This design was run with modified .lib files in place of the original ASAP7 PDK's. Gate delays, capacitances and power were changed (see the excerpt below), so these are not the results of the original ASAP7. The PDK's .lef, .gds and wire RC files are unchanged.

<file path="src/rtl/id_ex_pkg.sv">
// Shared types for the ID/EX skid register: FSM state encoding and the
// EX/MEM/WB control bundle that gets zeroed on a bubble.
package id_ex_pkg;

  typedef enum logic [1:0] {
    EMPTY = 2'd0,
    FULL  = 2'd1,
    SKID  = 2'd2
  } state_e;

  // ctrl_t fixes the ALU-function width; keep it equal to the ALUFN_W
  // parameter of id_ex_skid_reg.
  localparam int CTRL_ALUFN_W = 1;

  typedef struct packed {
    logic                    alusrc;
    logic [CTRL_ALUFN_W-1:0] alufn;
    logic                    memwrite;
    logic                    memread;
    logic                    memtoreg;
  } ctrl_t;

  localparam int    CTRL_W      = $bits(ctrl_t);
  localparam ctrl_t BUBBLE_CTRL = '0;

endpackage

</file>
<file path="src/rtl/pipe_skid_buf.sv">
// Generic valid/ready pipeline stage with a one-entry skid buffer and
// synchronous flush; in_ready and out_valid decode straight from state flops.
//
// state | meaning
// EMPTY | nothing held, out_valid=0, in_ready=1
// FULL  | main holds the head entry, out_valid=1, in_ready=1
// SKID  | main holds head, skid holds the younger entry, in_ready=0
module pipe_skid_buf
  import id_ex_pkg::*;
#(
  parameter int PAYLOAD_W = 8
) (
  input  logic                 clk2,
  input  logic                 rst_n,
  input  logic                 flush,
  input  logic                 in_valid,
  output logic                 in_ready,
  input  logic [PAYLOAD_W-1:0] in_data,
  output logic                 out_valid,
  input  logic                 out_ready,
  output logic [PAYLOAD_W-1:0] out_data
);

  state_e               state_q, state_d;
  logic [PAYLOAD_W-1:0] main_q, main_d;
  logic [PAYLOAD_W-1:0] skid_q, skid_d;

  always_ff @(posedge clk2 or negedge rst_n) begin
    if (!rst_n) begin
      state_q <= EMPTY;
      main_q  <= '0;
      skid_q  <= '0;
    end else begin
      state_q <= state_d;
      main_q  <= main_d;
      skid_q  <= skid_d;
    end
  end

  always_comb begin
    state_d = state_q;
    main_d  = main_q;
    skid_d  = skid_q;
    if (flush) begin
      state_d = EMPTY;
      skid_d  = '0;
    end else begin
      unique case (state_q)
        EMPTY: begin
          if (in_valid) begin
            main_d  = in_data;
            state_d = FULL;
          end
        end
        FULL: begin
          if (in_valid && out_ready) begin
            main_d = in_data;
          end else if (out_ready) begin
            state_d = EMPTY;
          end else if (in_valid) begin
            skid_d  = in_data;
            state_d = SKID;
          end
        end
        SKID: begin
          // in_valid is ignored here: in_ready is low for the whole state
          if (out_ready) begin
            main_d  = skid_q;
            state_d = FULL;
          end
        end
        default: state_d = EMPTY;
      endcase
    end
  end

  assign in_ready  = (state_q != SKID);
  assign out_valid = (state_q != EMPTY);
  assign out_data  = main_q;

endmodule

</file>
<file path="src/rtl/id_ex_skid_reg.sv">
// ID/EX pipeline register with valid/ready skid buffering and flush.
// Define ID_EX_STATS_EN to add saturating stall_cnt / bubble_cnt outputs.
module id_ex_skid_reg
  import id_ex_pkg::*;
#(
  parameter int DATA_W  = 8,
  parameter int REG_W   = 8,
  parameter int ALUFN_W = 1
) (
  input  logic               clk2,
  input  logic               rst_n,
  input  logic               flush,
  input  logic               in_valid,
  output logic               in_ready,
  input  logic [DATA_W-1:0]  in_imm,
  input  logic [DATA_W-1:0]  in_a,
  input  logic [DATA_W-1:0]  in_b,
  input  logic [REG_W-1:0]   in_m1,
  input  logic [REG_W-1:0]   in_m2,
  input  logic               in_alusrc,
  input  logic               in_memwrite,
  input  logic               in_memread,
  input  logic               in_memtoreg,
  input  logic [ALUFN_W-1:0] in_alufn,
  output logic               out_valid,
  input  logic               out_ready,
  output logic [DATA_W-1:0]  out_imm,
  output logic [DATA_W-1:0]  out_a,
  output logic [DATA_W-1:0]  out_b,
  output logic [REG_W-1:0]   out_m1,
  output logic [REG_W-1:0]   out_m2,
  output logic               out_alusrc,
  output logic               out_memwrite,
  output logic               out_memread,
  output logic               out_memtoreg,
  output logic [ALUFN_W-1:0] out_alufn
`ifdef ID_EX_STATS_EN
  ,
  output logic [15:0]        stall_cnt,
  output logic [15:0]        bubble_cnt
`endif
);

  localparam int PAYLOAD_W = 3 * DATA_W + 2 * REG_W + CTRL_W;

  if (ALUFN_W != CTRL_ALUFN_W) begin : g_alufn_w_check
    $error("ALUFN_W must match id_ex_pkg::CTRL_ALUFN_W");
  end

  ctrl_t                in_ctrl, held_ctrl, out_ctrl;
  logic [PAYLOAD_W-1:0] in_payload, out_payload;

  always_comb begin
    in_ctrl          = BUBBLE_CTRL;
    in_ctrl.alusrc   = in_alusrc;
    in_ctrl.alufn    = in_alufn;
    in_ctrl.memwrite = in_memwrite;
    in_ctrl.memread  = in_memread;
    in_ctrl.memtoreg = in_memtoreg;
  end

  assign in_payload = {in_imm, in_a, in_b, in_m1, in_m2, in_ctrl};

  pipe_skid_buf #(
    .PAYLOAD_W(PAYLOAD_W)
  ) u_skid (
    .clk2     (clk2),
    .rst_n    (rst_n),
    .flush    (flush),
    .in_valid (in_valid),
    .in_ready (in_ready),
    .in_data  (in_payload),
    .out_valid(out_valid),
    .out_ready(out_ready),
    .out_data (out_payload)
  );

  assign {out_imm, out_a, out_b, out_m1, out_m2, held_ctrl} = out_payload;

  // Data fields keep their last value on a bubble; only controls are killed.
  assign out_ctrl     = out_valid ? held_ctrl : BUBBLE_CTRL;
  assign out_alusrc   = out_ctrl.alusrc;
  assign out_alufn    = out_ctrl.alufn;
  assign out_memwrite = out_ctrl.memwrite;
  assign out_memread  = out_ctrl.memread;
  assign out_memtoreg = out_ctrl.memtoreg;

`ifdef ID_EX_STATS_EN
  logic [15:0] stall_cnt_q, stall_cnt_d;
  logic [15:0] bubble_cnt_q, bubble_cnt_d;

  always_ff @(posedge clk2 or negedge rst_n) begin
    if (!rst_n) begin
      stall_cnt_q  <= '0;
      bubble_cnt_q <= '0;
    end else begin
      stall_cnt_q  <= stall_cnt_d;
      bubble_cnt_q <= bubble_cnt_d;
    end
  end

  always_comb begin
    stall_cnt_d  = stall_cnt_q;
    bubble_cnt_d = bubble_cnt_q;
    if (out_valid && !out_ready && (stall_cnt_q != 16'hFFFF)) begin
      stall_cnt_d = stall_cnt_q + 16'd1;
    end
    if (!out_valid && (bubble_cnt_q != 16'hFFFF)) begin
      bubble_cnt_d = bubble_cnt_q + 16'd1;
    end
  end

  assign stall_cnt  = stall_cnt_q;
  assign bubble_cnt = bubble_cnt_q;
`endif

endmodule

</file>
<file path="config.mk">
export PLATFORM = asap7
export DESIGN_NAME = id_ex_skid_reg
export DESIGN_NICKNAME = d
export VERILOG_FILES = /design/src/rtl/id_ex_pkg.sv /design/src/rtl/pipe_skid_buf.sv /design/src/rtl/id_ex_skid_reg.sv
export SDC_FILE = /design/constraint.sdc
export NUM_CORES = 1
export LEC_CHECK = 0
export BUFFER_PORTS_ARGS = -buffer_cell BUFx4_ASAP7_75t_R
export CAP_MARGIN = 40
export CORE_MARGIN = 2
export CORE_UTILIZATION = 35
export CORNER = TC
export DETAILED_ROUTE_END_ITERATION = 8
export SYNTH_ARGS = -nofsm -noshare
export SYNTH_HDL_FRONTEND = slang
export SYNTH_SLANG_ARGS = --single-unit
export TC_NLDM_LIB_FILES = /design/modified/asap7sc7p5t_AO_RVT_TT_nldm_211120.lib /design/modified/asap7sc7p5t_INVBUF_RVT_TT_nldm_220122.lib /design/modified/asap7sc7p5t_OA_RVT_TT_nldm_211120.lib /design/modified/asap7sc7p5t_SIMPLE_RVT_TT_nldm_211120.lib /design/modified/asap7sc7p5t_SEQ_RVT_TT_nldm_220123.lib
</file>
<file path="constraint.sdc">
# times in ps, capacitances in fF
create_clock -name clk2 -period 554 [get_ports clk2]
set_clock_uncertainty 5 [all_clocks]
set_input_delay 0 -clock clk2 [delete_from_list [all_inputs] [get_ports clk2]]
set_output_delay 0 -clock clk2 [all_outputs]
set_load 1 [all_outputs]
</file>
<file path="asap7_excerpts/config.mk">
# From asap7/config.mk (excerpt)
# The design's config.mk overrides what is set with ?=.
export DONT_USE_CELLS          = *x1p*_ASAP7* *xp*_ASAP7*
export DONT_USE_CELLS          += SDF* ICG*
export IO_PLACER_H             ?= M4
export IO_PLACER_V             ?= M5
export MIN_ROUTING_LAYER       ?= M2
export MIN_CLK_ROUTING_LAYER   ?= M4
export MAX_ROUTING_LAYER       ?= M7
</file>
<file path="asap7_excerpts/tech.lef">
# From asap7/lef/asap7_tech_1x_201209.lef (excerpt)
LAYER M1
  TYPE ROUTING ;
  DIRECTION VERTICAL ;
  PITCH 0.036 ;
  WIDTH 0.018 ;
END M1
LAYER M2
  TYPE ROUTING ;
  DIRECTION HORIZONTAL ;
  WIDTH 0.018 ;
  PITCH 0.045 0.036 ;
END M2
LAYER M3
  TYPE ROUTING ;
  DIRECTION VERTICAL ;
  PITCH 0.036 ;
  WIDTH 0.018 ;
END M3
LAYER M4
  TYPE ROUTING ;
  DIRECTION HORIZONTAL ;
  PITCH 0.048 ;
  WIDTH 0.024 ;
END M4
LAYER M5
  TYPE ROUTING ;
  DIRECTION VERTICAL ;
  PITCH 0.048 ;
  WIDTH 0.024 ;
END M5
LAYER M6
  TYPE ROUTING ;
  DIRECTION HORIZONTAL ;
  PITCH 0.064 ;
  WIDTH 0.032 ;
END M6
LAYER M7
  TYPE ROUTING ;
  DIRECTION VERTICAL ;
  PITCH 0.064 ;
  WIDTH 0.032 ;
  TYPE ROUTING ;
  DIRECTION VERTICAL ;
END M7
# From asap7/lef/asap7sc7p5t_28_R_1x_220121a.lef (excerpt)
SITE asap7sc7p5t
  CLASS CORE ;
  SIZE 0.054 BY 0.270 ;
END asap7sc7p5t
</file>
<file path="asap7_excerpts/setRC.tcl">
# From asap7/setRC.tcl (excerpt)
# kohm/um and fF/um, for estimates until the routed wires are extracted.
set_layer_rc -layer M2 -resistance 4.62311E-02 -capacitance 1.84542E-01
set_layer_rc -layer M3 -resistance 3.63251E-02 -capacitance 1.53955E-01
set_layer_rc -layer M4 -resistance 2.03083E-02 -capacitance 1.89434E-01
set_layer_rc -layer M5 -resistance 1.93005E-02 -capacitance 1.71593E-01
set_layer_rc -layer M6 -resistance 1.18619E-02 -capacitance 1.76146E-01
set_layer_rc -layer M7 -resistance 1.25311E-02 -capacitance 1.47030E-01
set_wire_rc -signal -resistance 3.23151E-02 -capacitance 1.73323E-01
set_wire_rc -clock -resistance 5.13971E-02 -capacitance 1.44549E-01
</file>
<file path="asap7_excerpts/modified/cells.lib">
/* Modified .lib (not the original ASAP7 values) */
/* An excerpt, not the whole library; the values are the modified ones that the flow read. Cells:
   for some kinds of gate, the type with the most instances after synthesis (run 1). It also covers
   part of the worst setup path after synthesis (run 1). Delay tables are given for some arcs of
   that path, cut to the rows and columns near its slews and loads. Where several tables fit an
   arc's edges, the slowest sets its delay; tables that set no delay on this path are left out.
   Further tables are examples, with their first few index points only. Units and nominal
   conditions, the same in each file, are given once. Other cells, attributes and tables are
   omitted. */
/* /design/modified/asap7sc7p5t_AO_RVT_TT_nldm_211120.lib (modified) */
library (asap7sc7p5t_AO_RVT_TT_nldm_211120) {
  delay_model : table_lookup;
  capacitive_load_unit (1,ff);
  leakage_power_unit : "1pW";
  time_unit : "1ps";
  voltage_unit : "1V";
  nom_voltage : 0.7;
  lu_table_template (delay_template_7x7_x1) {
    variable_1 : input_net_transition;
    variable_2 : total_output_net_capacitance;
  }
  cell (AO21x1_ASAP7_75t_R) {
    area : 0.08748;
    leakage_power () {
      value : 226.893;
    }
    pin (Y) {
      direction : output;
      function : "(A1 * A2) + (B)";
    }
    pin (A1) {
      direction : input;
      capacitance : 0.428139;
      rise_capacitance : 0.428139;
      fall_capacitance : 0.421559;
    }
    pin (A2) {
      direction : input;
      capacitance : 0.438915;
      rise_capacitance : 0.438915;
      fall_capacitance : 0.4386;
    }
    pin (B) {
      direction : input;
      capacitance : 0.439467;
      rise_capacitance : 0.434673;
      fall_capacitance : 0.439467;
    }
  }
  cell (AO22x2_ASAP7_75t_R) {
    area : 0.1458;
    pin (Y) {
      direction : output;
      function : "(A1 * A2) + (B1 * B2)";
      timing () {
        related_pin : "B1";
        timing_sense : positive_unate;
        timing_type : combinational;
        when : "(!A1 * A2 * B2)";
        cell_rise (delay_template_7x7_x1) {
          index_1 ("10, 20, 40");
          index_2 ("1.44, 2.88");
          values ( \
            "24.4998, 28.6347", \
            "26.9593, 31.0814", \
            "31.2219, 35.4231" \
          );
        }
      }
    }
    pin (A1) {
      direction : input;
      capacitance : 0.392849;
      rise_capacitance : 0.392849;
      fall_capacitance : 0.392044;
    }
    pin (A2) {
      direction : input;
      capacitance : 0.430182;
      rise_capacitance : 0.425129;
      fall_capacitance : 0.430182;
    }
    pin (B1) {
      direction : input;
      capacitance : 0.420504;
      rise_capacitance : 0.420504;
      fall_capacitance : 0.414063;
    }
    pin (B2) {
      direction : input;
      capacitance : 0.450366;
      rise_capacitance : 0.450343;
      fall_capacitance : 0.450366;
    }
  }
}
/* /design/modified/asap7sc7p5t_INVBUF_RVT_TT_nldm_220122.lib (modified) */
library (asap7sc7p5t_INVBUF_RVT_TT_nldm_211120) {
  lu_table_template (delay_template_7x7_x1) {
    variable_1 : input_net_transition;
    variable_2 : total_output_net_capacitance;
  }
  power_lut_template (power_template_7x7_x1) {
    variable_1 : input_transition_time;
    variable_2 : total_output_net_capacitance;
  }
  cell (BUFx2_ASAP7_75t_R) {
    area : 0.0729;
    leakage_power () {
      value : 206.003;
    }
    pin (Y) {
      direction : output;
      function : "A";
      timing () {
        related_pin : "A";
        timing_sense : positive_unate;
        timing_type : combinational;
        cell_rise (delay_template_7x7_x1) {
          index_1 ("10, 20");
          index_2 ("1.44, 2.88, 5.76, 11.52");
          values ( \
            "21.0214, 24.6679, 31.5028, 44.2761", \
            "24.6505, 28.3217, 35.004, 47.7743" \
          );
        }
      }
      internal_power () {
        related_pin : "A";
        rise_power (power_template_7x7_x1) {
          index_1 ("5, 10, 20");
          index_2 ("1.44, 2.88, 5.76");
          values ( \
            "0.279807, 0.293187, 0.30527", \
            "0.273938, 0.286208, 0.299891", \
            "0.261723, 0.269556, 0.278342" \
          );
        }
      }
    }
    pin (A) {
      direction : input;
      capacitance : 0.470166;
      rise_capacitance : 0.470166;
      fall_capacitance : 0.470122;
    }
  }
  cell (INVx1_ASAP7_75t_R) {
    area : 0.04374;
    leakage_power () {
      value : 66.5064;
    }
    pin (Y) {
      direction : output;
      function : "!A";
      timing () {
        related_pin : "A";
        timing_sense : negative_unate;
        timing_type : combinational;
        cell_rise (delay_template_7x7_x1) {
          index_1 ("5, 10, 20");
          index_2 ("0.72, 1.44, 2.88");
          values ( \
            "7.73601, 11.0222, 17.4446", \
            "9.74328, 13.0098, 19.3904", \
            "12.9844, 17.1008, 23.7044" \
          );
        }
      }
    }
    pin (A) {
      direction : input;
      capacitance : 0.675722;
      rise_capacitance : 0.675722;
      fall_capacitance : 0.675415;
    }
  }
}
/* /design/modified/asap7sc7p5t_OA_RVT_TT_nldm_211120.lib (modified) */
library (asap7sc7p5t_OA_RVT_TT_nldm_211120) {
  lu_table_template (delay_template_7x7_x1) {
    variable_1 : input_net_transition;
    variable_2 : total_output_net_capacitance;
  }
  power_lut_template (power_template_7x7_x1) {
    variable_1 : input_transition_time;
    variable_2 : total_output_net_capacitance;
  }
  cell (OA21x2_ASAP7_75t_R) {
    area : 0.10206;
    leakage_power () {
      value : 487.232;
    }
    pin (Y) {
      direction : output;
      function : "(A1 * B) + (A2 * B)";
      timing () {
        related_pin : "A1";
        timing_sense : positive_unate;
        timing_type : combinational;
        cell_rise (delay_template_7x7_x1) {
          index_1 ("5, 10");
          index_2 ("1.44, 2.88");
          values ( \
            "17.8797, 21.0058", \
            "19.1689, 22.2929" \
          );
        }
      }
      internal_power () {
        related_pin : "B";
        when : "(!A1 * A2)";
        rise_power (power_template_7x7_x1) {
          index_1 ("5, 10");
          index_2 ("1.44, 2.88");
          values ( \
            "0.303789, 0.318469", \
            "0.297312, 0.31155" \
          );
        }
      }
    }
    pin (A1) {
      direction : input;
      capacitance : 0.52695;
      rise_capacitance : 0.519788;
      fall_capacitance : 0.52695;
    }
    pin (A2) {
      direction : input;
      capacitance : 0.555646;
      rise_capacitance : 0.554728;
      fall_capacitance : 0.555646;
    }
    pin (B) {
      direction : input;
      capacitance : 0.544021;
      rise_capacitance : 0.544021;
      fall_capacitance : 0.536855;
    }
  }
}
/* /design/modified/asap7sc7p5t_SIMPLE_RVT_TT_nldm_211120.lib (modified) */
library (asap7sc7p5t_SIMPLE_RVT_TT_nldm_211120) {
  lu_table_template (delay_template_7x7_x1) {
    variable_1 : input_net_transition;
    variable_2 : total_output_net_capacitance;
  }
  cell (AND2x4_ASAP7_75t_R) {
    area : 0.1458;
    leakage_power () {
      value : 718.975;
    }
    pin (Y) {
      direction : output;
      function : "(A * B)";
      timing () {
        related_pin : "B";
        timing_sense : positive_unate;
        timing_type : combinational;
        cell_rise (delay_template_7x7_x1) {
          index_1 ("20, 40");
          index_2 ("2.88, 5.76");
          values ( \
            "25.9486, 29.9125", \
            "31.3826, 35.4457" \
          );
        }
      }
    }
    pin (A) {
      direction : input;
      capacitance : 0.961451;
      rise_capacitance : 0.961451;
      fall_capacitance : 0.940132;
    }
    pin (B) {
      direction : input;
      capacitance : 0.927232;
      rise_capacitance : 0.926323;
      fall_capacitance : 0.927232;
    }
  }
  cell (NAND2x1_ASAP7_75t_R) {
    area : 0.08748;
    leakage_power () {
      value : 174.26;
    }
    pin (Y) {
      direction : output;
      function : "(!A) + (!B)";
      timing () {
        related_pin : "A";
        timing_sense : negative_unate;
        timing_type : combinational;
        cell_rise (delay_template_7x7_x1) {
          index_1 ("5, 10, 20");
          index_2 ("0.72, 1.44, 2.88");
          values ( \
            "9.75447, 12.5408, 17.9754", \
            "11.3669, 14.2448, 19.6612", \
            "14.8057, 17.6292, 23.1128" \
          );
        }
      }
    }
    pin (A) {
      direction : input;
      capacitance : 1.0793;
      rise_capacitance : 1.0793;
      fall_capacitance : 1.03983;
    }
    pin (B) {
      direction : input;
      capacitance : 1.07946;
      rise_capacitance : 1.07784;
      fall_capacitance : 1.07946;
    }
  }
  cell (NOR2x1_ASAP7_75t_R) {
    area : 0.08748;
    leakage_power () {
      value : 192.848;
    }
    pin (Y) {
      direction : output;
      function : "(!A * !B)";
    }
    pin (A) {
      direction : input;
      capacitance : 0.841142;
      rise_capacitance : 0.809544;
      fall_capacitance : 0.841142;
    }
    pin (B) {
      direction : input;
      capacitance : 0.854431;
      rise_capacitance : 0.854431;
      fall_capacitance : 0.852356;
    }
  }
  cell (NOR2x2_ASAP7_75t_R) {
    area : 0.1458;
    pin (Y) {
      direction : output;
      function : "(!A * !B)";
      timing () {
        related_pin : "A";
        timing_sense : negative_unate;
        timing_type : combinational;
        cell_rise (delay_template_7x7_x1) {
          index_1 ("10, 20");
          index_2 ("1.44, 2.88, 5.76");
          values ( \
            "15.414, 19.5161, 27.5749", \
            "18.7661, 23.3479, 31.4677" \
          );
        }
      }
    }
    pin (A) {
      direction : input;
      capacitance : 1.62186;
      rise_capacitance : 1.56462;
      fall_capacitance : 1.62186;
    }
    pin (B) {
      direction : input;
      capacitance : 1.7227;
      rise_capacitance : 1.7227;
      fall_capacitance : 1.71656;
    }
  }
  cell (OR3x1_ASAP7_75t_R) {
    area : 0.08748;
    leakage_power () {
      value : 258.821;
    }
    pin (Y) {
      direction : output;
      function : "(A) + (B) + (C)";
      timing () {
        related_pin : "A";
        timing_sense : positive_unate;
        timing_type : combinational;
        cell_rise (delay_template_7x7_x1) {
          index_1 ("5, 10");
          index_2 ("0.72, 1.44");
          values ( \
            "13.0386, 16.0377", \
            "14.6808, 17.6742" \
          );
        }
      }
    }
    pin (A) {
      direction : input;
      capacitance : 0.508698;
      rise_capacitance : 0.508698;
      fall_capacitance : 0.506894;
    }
    pin (B) {
      direction : input;
      capacitance : 0.475633;
      rise_capacitance : 0.465899;
      fall_capacitance : 0.475633;
    }
    pin (C) {
      direction : input;
      capacitance : 0.475879;
      rise_capacitance : 0.465237;
      fall_capacitance : 0.475879;
    }
  }
  cell (TIEHIx1_ASAP7_75t_R) {
    area : 0.04374;
    leakage_power () {
      value : 2.20085;
    }
    pin (H) {
      direction : output;
      function : "1";
    }
  }
}
/* /design/modified/asap7sc7p5t_SEQ_RVT_TT_nldm_220123.lib (modified) */
library (asap7sc7p5t_SEQ_RVT_TT_nldm_220123) {
  lu_table_template (delay_template_7x7) {
    variable_1 : input_net_transition;
    variable_2 : total_output_net_capacitance;
  }
  power_lut_template (passive_power_template_7x1) {
    variable_1 : input_transition_time;
  }
  cell (DFFASRHQNx1_ASAP7_75t_R) {
    area : 0.37908;
    leakage_power () {
      value : 441.489;
    }
    pin (QN) {
      direction : output;
      function : "IQN";
      timing () {
        related_pin : "CLK";
        timing_sense : non_unate;
        timing_type : rising_edge;
        cell_fall (delay_template_7x7) {
          index_1 ("5, 10");
          index_2 ("0.72, 1.44");
          values ( \
            "41.853, 46.5064", \
            "43.2222, 47.8863" \
          );
        }
      }
    }
    pin (CLK) {
      direction : input;
      capacitance : 0.532334;
      rise_capacitance : 0.532334;
      fall_capacitance : 0.53026;
      internal_power () {
        when : "(!D * !RESETN * !SETN * !QN)";
        rise_power (passive_power_template_7x1) {
          index_1 ("5, 10, 20");
          values ( \
            "0.285705, 0.282596, 0.277374" \
          );
        }
      }
    }
    pin (D) {
      direction : input;
      capacitance : 0.645931;
      rise_capacitance : 0.645931;
      fall_capacitance : 0.642568;
    }
    pin (RESETN) {
      direction : input;
      capacitance : 0.850758;
      rise_capacitance : 0.850758;
      fall_capacitance : 0.847923;
    }
    pin (SETN) {
      direction : input;
      capacitance : 1.24137;
      rise_capacitance : 1.23883;
      fall_capacitance : 1.24137;
    }
    ff (IQN,IQNN) {
      clear : "!SETN";
      clocked_on : "CLK";
      next_state : "!D";
      preset : "!RESETN";
    }
  }
}
</file>
(results with the modified .lib)
# The excerpt's cells in the synthesized netlist (run 1)

Cells by type:

| library cell                 | number | total area (µm²) |
|---|---|---|
| DFFASRHQNx1                  | 92     | 34.875 |
| INVx1                        | 90     | 3.937 |
| BUFx2                        | 72     | 5.249 |
| OA21x2                       | 47     | 4.797 |
| AO21x1                       | 46     | 4.024 |
| AO22x2                       | 40     | 5.832 |
| NOR2x1                       | 6      | 0.525 |
| NAND2x1                      | 4      | 0.350 |
| NOR2x2                       | 3      | 0.437 |
| AND2x4                       | 1      | 0.146 |
| OR3x1                        | 1      | 0.087 |
| TIEHIx1                      | 1      | 0.044 |
| types not in the excerpt (9) | 152    | 19.158 |
| all cells                    | 555    | 79.461 |

# Cell delays on the worst setup path before layout (run 1)

Ideal clock, no wire load.

Path type: reg2reg
Launch clock arrival: 0.0 ps

Arc by arc:

| library cell | timing arc | edges      | input transition (ps) | fanout | load (fF) | arc delay (ps) | output arrival (ps) |
|---|---|---|---|---|---|---|---|
| DFFASRHQNx1  | CLK->QN    | rise->fall | 0.0                   | 1      | 1.06      | 42.7           | 42.7 |
| BUFx6f       | A->Y       | fall->fall | 19.4                  | 7      | 5.66      | 25.7           | 68.4 |
| NOR2x2       | A->Y       | fall->rise | 12.5                  | 2      | 1.02      | 15.0           | 83.4 |
| AND3x2       | C->Y       | rise->rise | 13.9                  | 2      | 2.65      | 37.4           | 120.9 |
| AND2x4       | B->Y       | rise->rise | 22.1                  | 9      | 3.41      | 27.2           | 148.1 |
| BUFx2        | A->Y       | rise->rise | 14.3                  | 10     | 4.21      | 29.4           | 177.5 |
| AO22x2       | B1->Y      | rise->rise | 24.8                  | 1      | 1.06      | 26.9           | 204.4 |
| BUFx6f       | A->Y       | rise->rise | 12.1                  | 1      | 0.65      | 16.9           | 221.3 |

Arrival time: 221.3 ps
Required time: 534.3 ps
Path slack: 313.0 ps

(results with the modified .lib)
==> results.json, run 1 <==
{
  "overflow": 0,
  "dp_hpwl_um": 1139,
  "leakagePower_nw": 121.4,
  "synth_comb_area_leader": "compound AO/OA/AOI/OAI gates",
  "critPathKind": "reg2out",
  "rr_startpoint": "u_skid.state_q[0]$_DFFE_PN0P_",
  "wl_m3_um": 910,
  "fin_crit_ps": 405.1,
  "wl_m2_um": 712,
  "clockRootBuffer": "BUFx4",
  "syn_area_per_cell_um2": 0.1432,
  "final_hold_viol_count": 0,
  "dpl-instance-area_um2": 84.35,
  "final_cell_mix": "BUFx2, BUFx4, DFFASRHQNx1, TIEHIx1, INVx1",
  "fin_nets": 832,
  "gp_congestion": 0.5344,
  "route.m4.wl_um": 170,
  "grt_pass1_wl_um": 2907,
  "worstSetupEndpoint": "in_ready",
  "synth_cell_type_count": 21,
  "end_kind": "output port",
  "startpoint_type": "flop",
  "finalWorstSetupSlack_ps": 148.9,
  "synth_xor_area_share_pct": 0,
  "syn2layout_area_growth_pct": 21.41,
  "reg2reg_to": "u_skid.skid_q[32]$_DFFE_PN0P_",
  "chipHeight_um": 19.07,
  "max-slew-margin-rel_pct": 31.52,
  "vdd_drop_max_v": 0.002316,
  "period_share_pct": 73.11,
  "whs_ps": 5.411,
  "synthAdderAreaFrac_pct": 0,
  "coreArea_um2": 222.9,
  "required_ps": 549,
  "synth_simple_gate_area_share_pct": 2.294,
  "tightest_slew_ps": 219.1,
  "place_ws_ps": 174.1,
  "wirelength_um": 1855,
  "crit_start": "u_skid.state_q[0]$_DFFE_PN0P_",
  "viasPerCell": 6.320,
  "r2r_slack_ps": 162,
  "io_pins": 97,
  "drc": 0,
  "synth-seq-area-share_pct": 43.89,
  "finish.instance_area_um2": 96.48,
  "cts_inserted_buffers": 9,
  "drv_slew": 0,
  "rsz0062_at_grt": "false",
  "post-cts-setup-buffers": 0,
  "p_total_mw": 0.5280,
  "synth_seq_cells": 92,
  "grt_pass1_vias": 5546,
  "rows": 55,
  "first_iter_violations": 71,
  "wl_per_cell_um": 2.073,
  "grt_max_degree": 55,
  "syn_area_um2": 79.46,
  "max_freq_mhz": 2469,
  "firstDrtPassIters": 3,
  "antenna-diode-count": 0,
  "grtUsageTotal_pct": 6.161,
  "arrival_ps": 400,
  "htree_num_levels": 3,
  "vias": 5656,
  "cts_tree": "done",
  "drtAntennaViolNets": 0,
  "synth_compound_gate_area_share_pct": 32.81,
  "drive_gt1_share_pct": 45.48,
  "layout_commonest_cell": "BUFx2",
  "drv_cap": 0,
  "clkSlewWorstSetupHoldPaths_ps": 32,
  "reg2regPathDepth": 5,
  "place.port_buffers": 96,
  "clock-sinks": 92,
  "setup_viol": 0,
  "insertion_delay_ps": 73,
  "chipWidth_um": 19.07,
  "powerDensity_nw_per_um2": 5473,
  "clockBufferDepth": 2,
  "die_area_um2": 363.6,
  "ys.warnings.count": 1,
  "cp_max_fo": 29,
  "fin_setup_tns_ps": 0,
  "start_util_pct": 35.64,
  "netlist_instances": 555,
  "status": "completed",
  "hp-class": "in2reg"
}
-- kinds of logic after synthesis --
group,Yosys count
compound gates,230
buf+inv,214
flops,92
other cells,1
simple gates,18
-- cells in the mapped netlist --
| master | count | area share, % |
|---|---|---|
| AND3x2 | 1 | 0.13 |
| AO22x2 | 40 | 7.3 |
| AO22x1 | 5 | 0.83 |
| AOI21x1 | 45 | 6.6 |
| BUFx3 | 2 | 0.22 |
| OA22x2 | 1 | 0.18 |
| NAND2x1 | 4 | 0.44 |
| DFFASRHQNx1 | 92 | 44 |
| INVx1 | 90 | 5.0 |
| BUFx6f | 50 | 9.2 |
| OA21x2 | 47 | 6.0 |
| AND2x2 | 1 | 0.11 |
| AND2x4 | 1 | 0.18 |
| NOR2x1 | 6 | 0.66 |
| BUFx2 | 72 | 6.6 |
| OR3x1 | 1 | 0.11 |
| AO21x1 | 46 | 5.1 |
| AND3x1 | 1 | 0.11 |
| TIEHIx1 | 1 | 0.055 |
| NOR2x2 | 3 | 0.55 |
| OAI21x1 | 46 | 6.8 |
-- flip-flops by register name, indices dropped and copies added, names as in the netlist --
name,flops
u_skid.state_q,2
u_skid.out_data,45
u_skid.skid_q,45
-- what timing repair did --
item | in CTS | in global routing
setup endpoints to repair | 0 | 0
endpoints found under the hold margin | 160 | 1
hold buffers | 145 | 1
-- report_power, final --
group	internal [mW]	leakage [nW]	total, mW	switching, mW
Combinational	0.133	95.6	0.197	0.0643
Clock	0.0653	2.44	0.135	0.0697
Sequential	0.182	23.4	0.196	0.0136
Total	0.380	121	0.528	0.148
-- how the worst min path moves through the flow --
stage               startpoint                        endpoint  slack (ps)  depth (start not counted)
floorplan                rst_n  u_skid.out_data[0]$_DFFE_PN0P_         -22                          0
global placement       in_b[6]   u_skid.skid_q[27]$_DFFE_PN0P_          33                          2
detailed placement    in_m1[7]   u_skid.skid_q[20]$_DFFE_PN0P_          33                          2
CTS                 in_memread  u_skid.out_data[1]$_DFFE_PN0P_           2                          6
global route          in_m2[2]  u_skid.out_data[7]$_DFFE_PN0P_        0.02                          6
finish                in_m2[4]  u_skid.out_data[9]$_DFFE_PN0P_           5                          6
-- stage by stage --
stage | instances | util (%)
6_report | 895 | 43.28
5_1_grt | 895 | 43.28
4_1_cts | 894 | 43.24
3_5_place_dp | 735 | 37.84
3_3_place_gp | 735 | 37.84
2_1_floorplan | 646 | -
-- metal layers --
layer / vias to the layer above / GRT usage, % / part of all wire (%)
M1: 2092 / - / -
M2: 3187 / 13.68 / 38
M3: 317 / 12.46 / 49
M4: 60 / 2.192 / 9.2
M5: 0 / 1.660 / 3.3
M6: 0 / 0 / 0
M7: - / 0 / 0
-- area by class of cell --
class                      count  area, um^2
timing repair buffer         249       21.16
tap                          110       3.208
tie                           92       4.024
multi-input combinational    248       27.89
fill                        1156       126.5
clock inverter                 3      0.1750
inverter                      90       3.937
sequential                    92       34.88
clock buffer                  11       1.210
-- critical path, stage by stage, from the launching register on --
cell and delay, ps:
DFFASRHQNx1 103, BUFx3 72, NAND2x1 25, BUFx3 62, BUFx4 53
(Power assumes the default switching activity.)
==> run 2: changes to the inputs <==
==> constraint.sdc (replaced) <==
# times in ps, capacitances in fF
create_clock -name clk2 -period 360 [get_ports clk2]
set_clock_uncertainty 5 [all_clocks]
set_input_delay 0 -clock clk2 [delete_from_list [all_inputs] [get_ports clk2]]
set_output_delay 0 -clock clk2 [all_outputs]
set_load 1 [all_outputs]
(results with the modified .lib)
==> run 2 against run 1 <==
Compared with the run above: sequential share of layout area decreased by 0.66 points; sequential power increased by 53%; core utilization increased by 0.81 points; register-to-register slack got worse by 110 ps; setup slack got worse by 110 ps; highest routed layer unchanged; cell count increased by 0.67%.
==> results.json, run 2 (synthesis results as in run 1) <==
{
  "wl_per_cell_um": 1.990,
  "final_cell_mix": "BUFx2, BUFx4, DFFASRHQNx1, TIEHIx1, INVx1",
  "fill_cells": 1164,
  "chipHeight_um": 19.07,
  "grt_pass1_vias": 5549,
  "chipWidth_um": 19.07,
  "cts_hold_buffers": 146,
  "drive_gt1_share_pct": 45.89,
  "htree_num_levels": 3,
  "drtAntennaViolNets": 0,
  "antenna-diode-count": 0,
  "finish.instance_area_um2": 98.28,
  "cts_tree": "done",
  "setup_viol": 0,
  "r2r_slack_ps": 51,
  "grt_pass1_wl_um": 2890,
  "coreArea_um2": 222.9,
  "dp_hpwl_um": 1167,
  "leakagePower_nw": 125.8,
  "fin_crit_ps": 324.2,
  "firstDrtPassIters": 3,
  "power_frac_seq_pct": 30.9,
  "insertion_delay_ps": 74,
  "tightest_slew_ps": 184.9,
  "required_ps": 355,
  "cp_max_fo": 24,
  "gp_congestion": 0.5428,
  "viasPerCell": 6.070,
  "fin_nets": 836,
  "clock-sinks": 92,
  "status": "completed",
  "powerDensity_nw_per_um2": 9842,
  "dp.cells": 739,
  "clockBufferDepth": 2,
  "rows": 55,
  "end_kind": "output port",
  "power.share.switching_pct": 23.86,
  "vias": 5469,
  "clockPowerShare_pct": 37.5,
  "period_share_pct": 90.07,
  "clkSlewWorstSetupHoldPaths_ps": 34,
  "dpl-instance-area_um2": 84.75,
  "post-cts-setup-buffers": 0,
  "io_pins": 97,
  "hp-class": "in2reg",
  "grtUsageTotal_pct": 6.081,
  "start_util_pct": 35.64,
  "max_freq_mhz": 3084,
  "combPwrFrac_pct": 31.6,
  "grt_max_degree": 50,
  "startpoint_type": "flop",
  "fin_cells": 901,
  "cts_inserted_buffers": 9,
  "max-slew-margin-rel_pct": 42.22,
  "clockRootBuffer": "BUFx4",
  "first_iter_violations": 52,
  "p_sw_mw": 0.2308,
  "drc": 0,
  "die_area_um2": 363.6,
  "drv_slew": 0,
  "p_int_mw": 0.7364,
  "final_hold_viol_count": 0,
  "arrival_ps": 319,
  "drv_cap": 0,
  "place.port_buffers": 96,
  "whs_ps": 4.601,
  "wirelength_um": 1793,
  "layout_commonest_cell": "BUFx2",
  "rsz0062_at_grt": "false",
  "syn2layout_area_growth_pct": 23.69,
  "overflow": 0,
  "fin_setup_tns_ps": 0,
  "critPathKind": "reg2out",
  "vdd_drop_max_v": 0.003525
}
run 2: path summary, 6_finish.rpt:
check                                           startpoint                              end  cells after the start
max                          u_skid.state_q[0]$_DFFE_PN0P_                         in_ready                      4
min                                               in_m1[1]  u_skid.out_data[14]$_DFFE_PN0P_                      6
max reg2reg                  u_skid.state_q[0]$_DFFE_PN0P_     u_skid.skid_q[3]$_DFFE_PN0P_                      5
min reg2reg                u_skid.out_data[26]$_DFFE_PN0P_  u_skid.out_data[26]$_DFFE_PN0P_                      2
max in group asynchronous                            rst_n  u_skid.out_data[24]$_DFFE_PN0P_                      5
min in group asynchronous                            rst_n    u_skid.skid_q[13]$_DFFE_PN0P_                      5
run 2: final cells by class:
class | count | area [um^2] | share of cell area, %
sequential | 92 | 34.88 | 35.48
clock buffer | 15 | 2.726 | 2.774
inverter | 90 | 3.937 | 4.005
tap | 110 | 3.208 | 3.264
multi-input combinational | 248 | 27.89 | 28.38
timing repair buffer | 253 | 21.56 | 21.94
tie | 92 | 4.024 | 4.094
clock inverter | 1 | 0.05832 | 0.05934
run 2: metal layers:
metal | track usage [%] | routed length (um)
M7 | 0 | 0
M6 | 0 | 0
M5 | 1.286 | 53
M4 | 2.256 | 147
M3 | 12.72 | 899
M2 | 13.22 | 693
run 2: power by group through the flow:
stage / combinational [mW] / clock, mW / sequential [mW]
3_5_place_dp: 0.275 / 0 / 0.308
2_1_floorplan: 0.222 / 0 / 0.304
6_report: 0.305 / 0.363 / 0.299
3_3_place_gp: 0.274 / 0 / 0.307
5_1_grt: 0.321 / 0.374 / 0.301
4_1_cts: 0.309 / 0.365 / 0.299
run 2: worst max-delay path: stages, from the launching register on:
cell and delay, ps:
DFFASRHQNx1 65, BUFx3 46, NAND2x1 20, BUFx3 58
BUFx4 51
run 2: per-stage QoR:
step           utilization [%]  setup slack [ps]  power (mW)
4_1_cts                  44.09             32.24      0.9727
2_1_floorplan                -             119.0      0.5256
5_1_grt                  44.09             19.00      0.9964
3_5_place_dp             38.02             68.87      0.5829
3_3_place_gp             38.02             75.59      0.5811
6_report                 44.09             35.76      0.9673
==> run 3: changes to the inputs <==
--- a/config.mk
+++ b/config.mk
@@ -11,6 +11,7 @@
 export CORE_UTILIZATION = 35
 export CORNER = TC
 export DETAILED_ROUTE_END_ITERATION = 8
+export PLACE_DENSITY = 0.62
 export SYNTH_ARGS = -nofsm -noshare
 export SYNTH_HDL_FRONTEND = slang
 export SYNTH_SLANG_ARGS = --single-unit
(results with the modified .lib)
==> run 3 against run 2 <==
Compared with the run above: setup slack got worse by 15 ps; maximum frequency decreased by 4.5%; clock-buffer cell count decreased by 4.
==> results.json, run 3 (synthesis results as in run 1) <==
{
  "routed.top_layer": "M5",
  "power_frac_seq_pct": 34.5,
  "p_int_mw": 0.6310,
  "chipHeight_um": 19.07,
  "utilization_pct": 44.04,
  "max_stage_delay_ps": 67,
  "fill_cells": 1110,
  "clock-sinks": 92,
  "viasPerCell": 6.116,
  "start_util_pct": 35.64,
  "clockBufferDepth": 2,
  "io_pins": 97,
  "startpoint_type": "flop",
  "cts_inserted_buffers": 9,
  "chipWidth_um": 19.07,
  "required_ps": 355,
  "clockPowerShare_pct": 30.0,
  "path_cells": "BUFx3 -> NAND2x1 -> BUFx3 -> BUFx4",
  "wl_m3_um": 812,
  "reg2regPathDepth": 5,
  "setup_viol": 0,
  "final_cell_mix": "BUFx2, BUFx4, DFFASRHQNx1, TIEHIx1, INVx1",
  "fin_crit_ps": 339.7,
  "rr_startpoint": "u_skid.state_q[0]$_DFFE_PN0P_",
  "r2r_slack_ps": 50,
  "drc": 0,
  "arrival_ps": 335,
  "grt_max_degree": 53,
  "rsz0062_at_grt": "false",
  "p_sw_mw": 0.2356,
  "drive_gt1_share_pct": 46.50,
  "wl_m2_um": 688,
  "coreArea_um2": 222.9,
  "critPathSlowestCell": "DFFASRHQNx1",
  "firstDrtPassIters": 3,
  "tightest_slew_ps": 183.1,
  "power.share.switching_pct": 27.18,
  "combPwrFrac_pct": 35.5,
  "clkSlewWorstSetupHoldPaths_ps": 34,
  "cp_max_fo": 29,
  "dp_hpwl_um": 1161,
  "die_area_um2": 363.6,
  "crit_start": "u_skid.state_q[0]$_DFFE_PN0P_",
  "gp_congestion": 0.5724,
  "vdd_drop_max_v": 0.002758,
  "powerDensity_nw_per_um2": 8829,
  "status": "completed",
  "grtUsageTotal_pct": 5.841,
  "final_hold_viol_count": 0,
  "antenna-diode-count": 0,
  "place.port_buffers": 96,
  "route.m4.wl_um": 174,
  "fin_setup_tns_ps": 0,
  "first_iter_violations": 70,
  "insertion_delay_ps": 74,
  "drtAntennaViolNets": 0,
  "vias": 5566,
  "leakagePower_nw": 124.7,
  "drv_cap": 0,
  "end_kind": "output port",
  "fin_nets": 845,
  "reg2reg_to": "u_skid.skid_q[41]$_DFFE_PN0P_",
  "wirelength_um": 1740,
  "whs_ps": 2.753,
  "wl_per_cell_um": 1.912,
  "overflow": 0,
  "layout_commonest_cell": "BUFx2",
  "clockRootBuffer": "BUFx4",
  "max-slew-margin-rel_pct": 42.77,
  "cts_tree": "done",
  "post-cts-setup-buffers": 0,
  "period_share_pct": 94.36,
  "crit_top_cell": "BUFx3",
  "htree_num_levels": 3,
  "rows": 55,
  "max_freq_mhz": 2944,
  "hp-class": "in2async",
  "drv_slew": 0,
  "grt_pass1_vias": 5370,
  "grt_pass1_wl_um": 2762,
  "critPathKind": "reg2out",
  "syn2layout_area_growth_pct": 23.54
}
## run 3: critical path: cells and delay by family (launching register included)
kind	cells	cell delay (ps)
AND/OR/NAND/NOR	1	21
buffers and inverters	3	169
flip-flops	1	67
## run 3: how the worst max path moves through the flow
stage,slack (ps),cells after the start,endpoint
floorplan,119,7,u_skid.skid_q[0]$_DFFE_PN0P_
detailed placement,74,4,u_skid.skid_q[44]$_DFFE_PN0P_
global route,0.9,4,in_ready
finish,20,4,in_ready
global placement,79,4,u_skid.skid_q[39]$_DFFE_PN0P_
CTS,15,4,in_ready
## run 3: power by group through the flow
stage          Sequential [mW]  Combinational (mW)  Clock [mW]
5_1_grt                  0.301               0.322       0.270
3_3_place_gp             0.307               0.273           0
3_5_place_dp             0.308               0.274           0
2_1_floorplan            0.304               0.222           0
4_1_cts                  0.299               0.308       0.261
6_report                 0.299               0.308       0.260
## run 3: layer usage
metal | GRT usage [%] | vias to the layer above
M5 | 1.714 | 0
M4 | 2.491 | 60
M1 | - | 2120
M6 | 0 | 0
M2 | 12.99 | 3062
M3 | 11.37 | 324
M7 | 0 | -
## run 3: area by class of cell
type	count	area [um^2]	area share (%)
flip-flops and latches	92	34.88	35.53
multi-input cells	248	27.89	28.41
repair buffers	262	22.28	22.69
tie cells	92	4.024	4.099
inverters	90	3.937	4.010
well taps	110	3.208	3.267
clock buffers	11	1.560	1.589
clock inverters	5	0.3937	0.4010
## run 3: stage by stage
stage / area [um^2] / setup WS (ps) / instances / power (mW)
after floorplan: 83.44 / 119.0 / 646 / 0.5256
after global placement: 84.81 / 79.04 / 739 / 0.5803
after detailed placement: 84.81 / 73.93 / 739 / 0.5822
after CTS: 97.51 / 14.65 / 901 / 0.8686
after global routing: 98.17 / 0.8982 / 910 / 0.8931
final: 98.17 / 20.31 / 910 / 0.8667
## run 3: what timing repair did
item,4_1_cts,5_1_grt
hold endpoints to repair,144,9
hold buffers,146,9
endpoints found under the setup margin,0,0
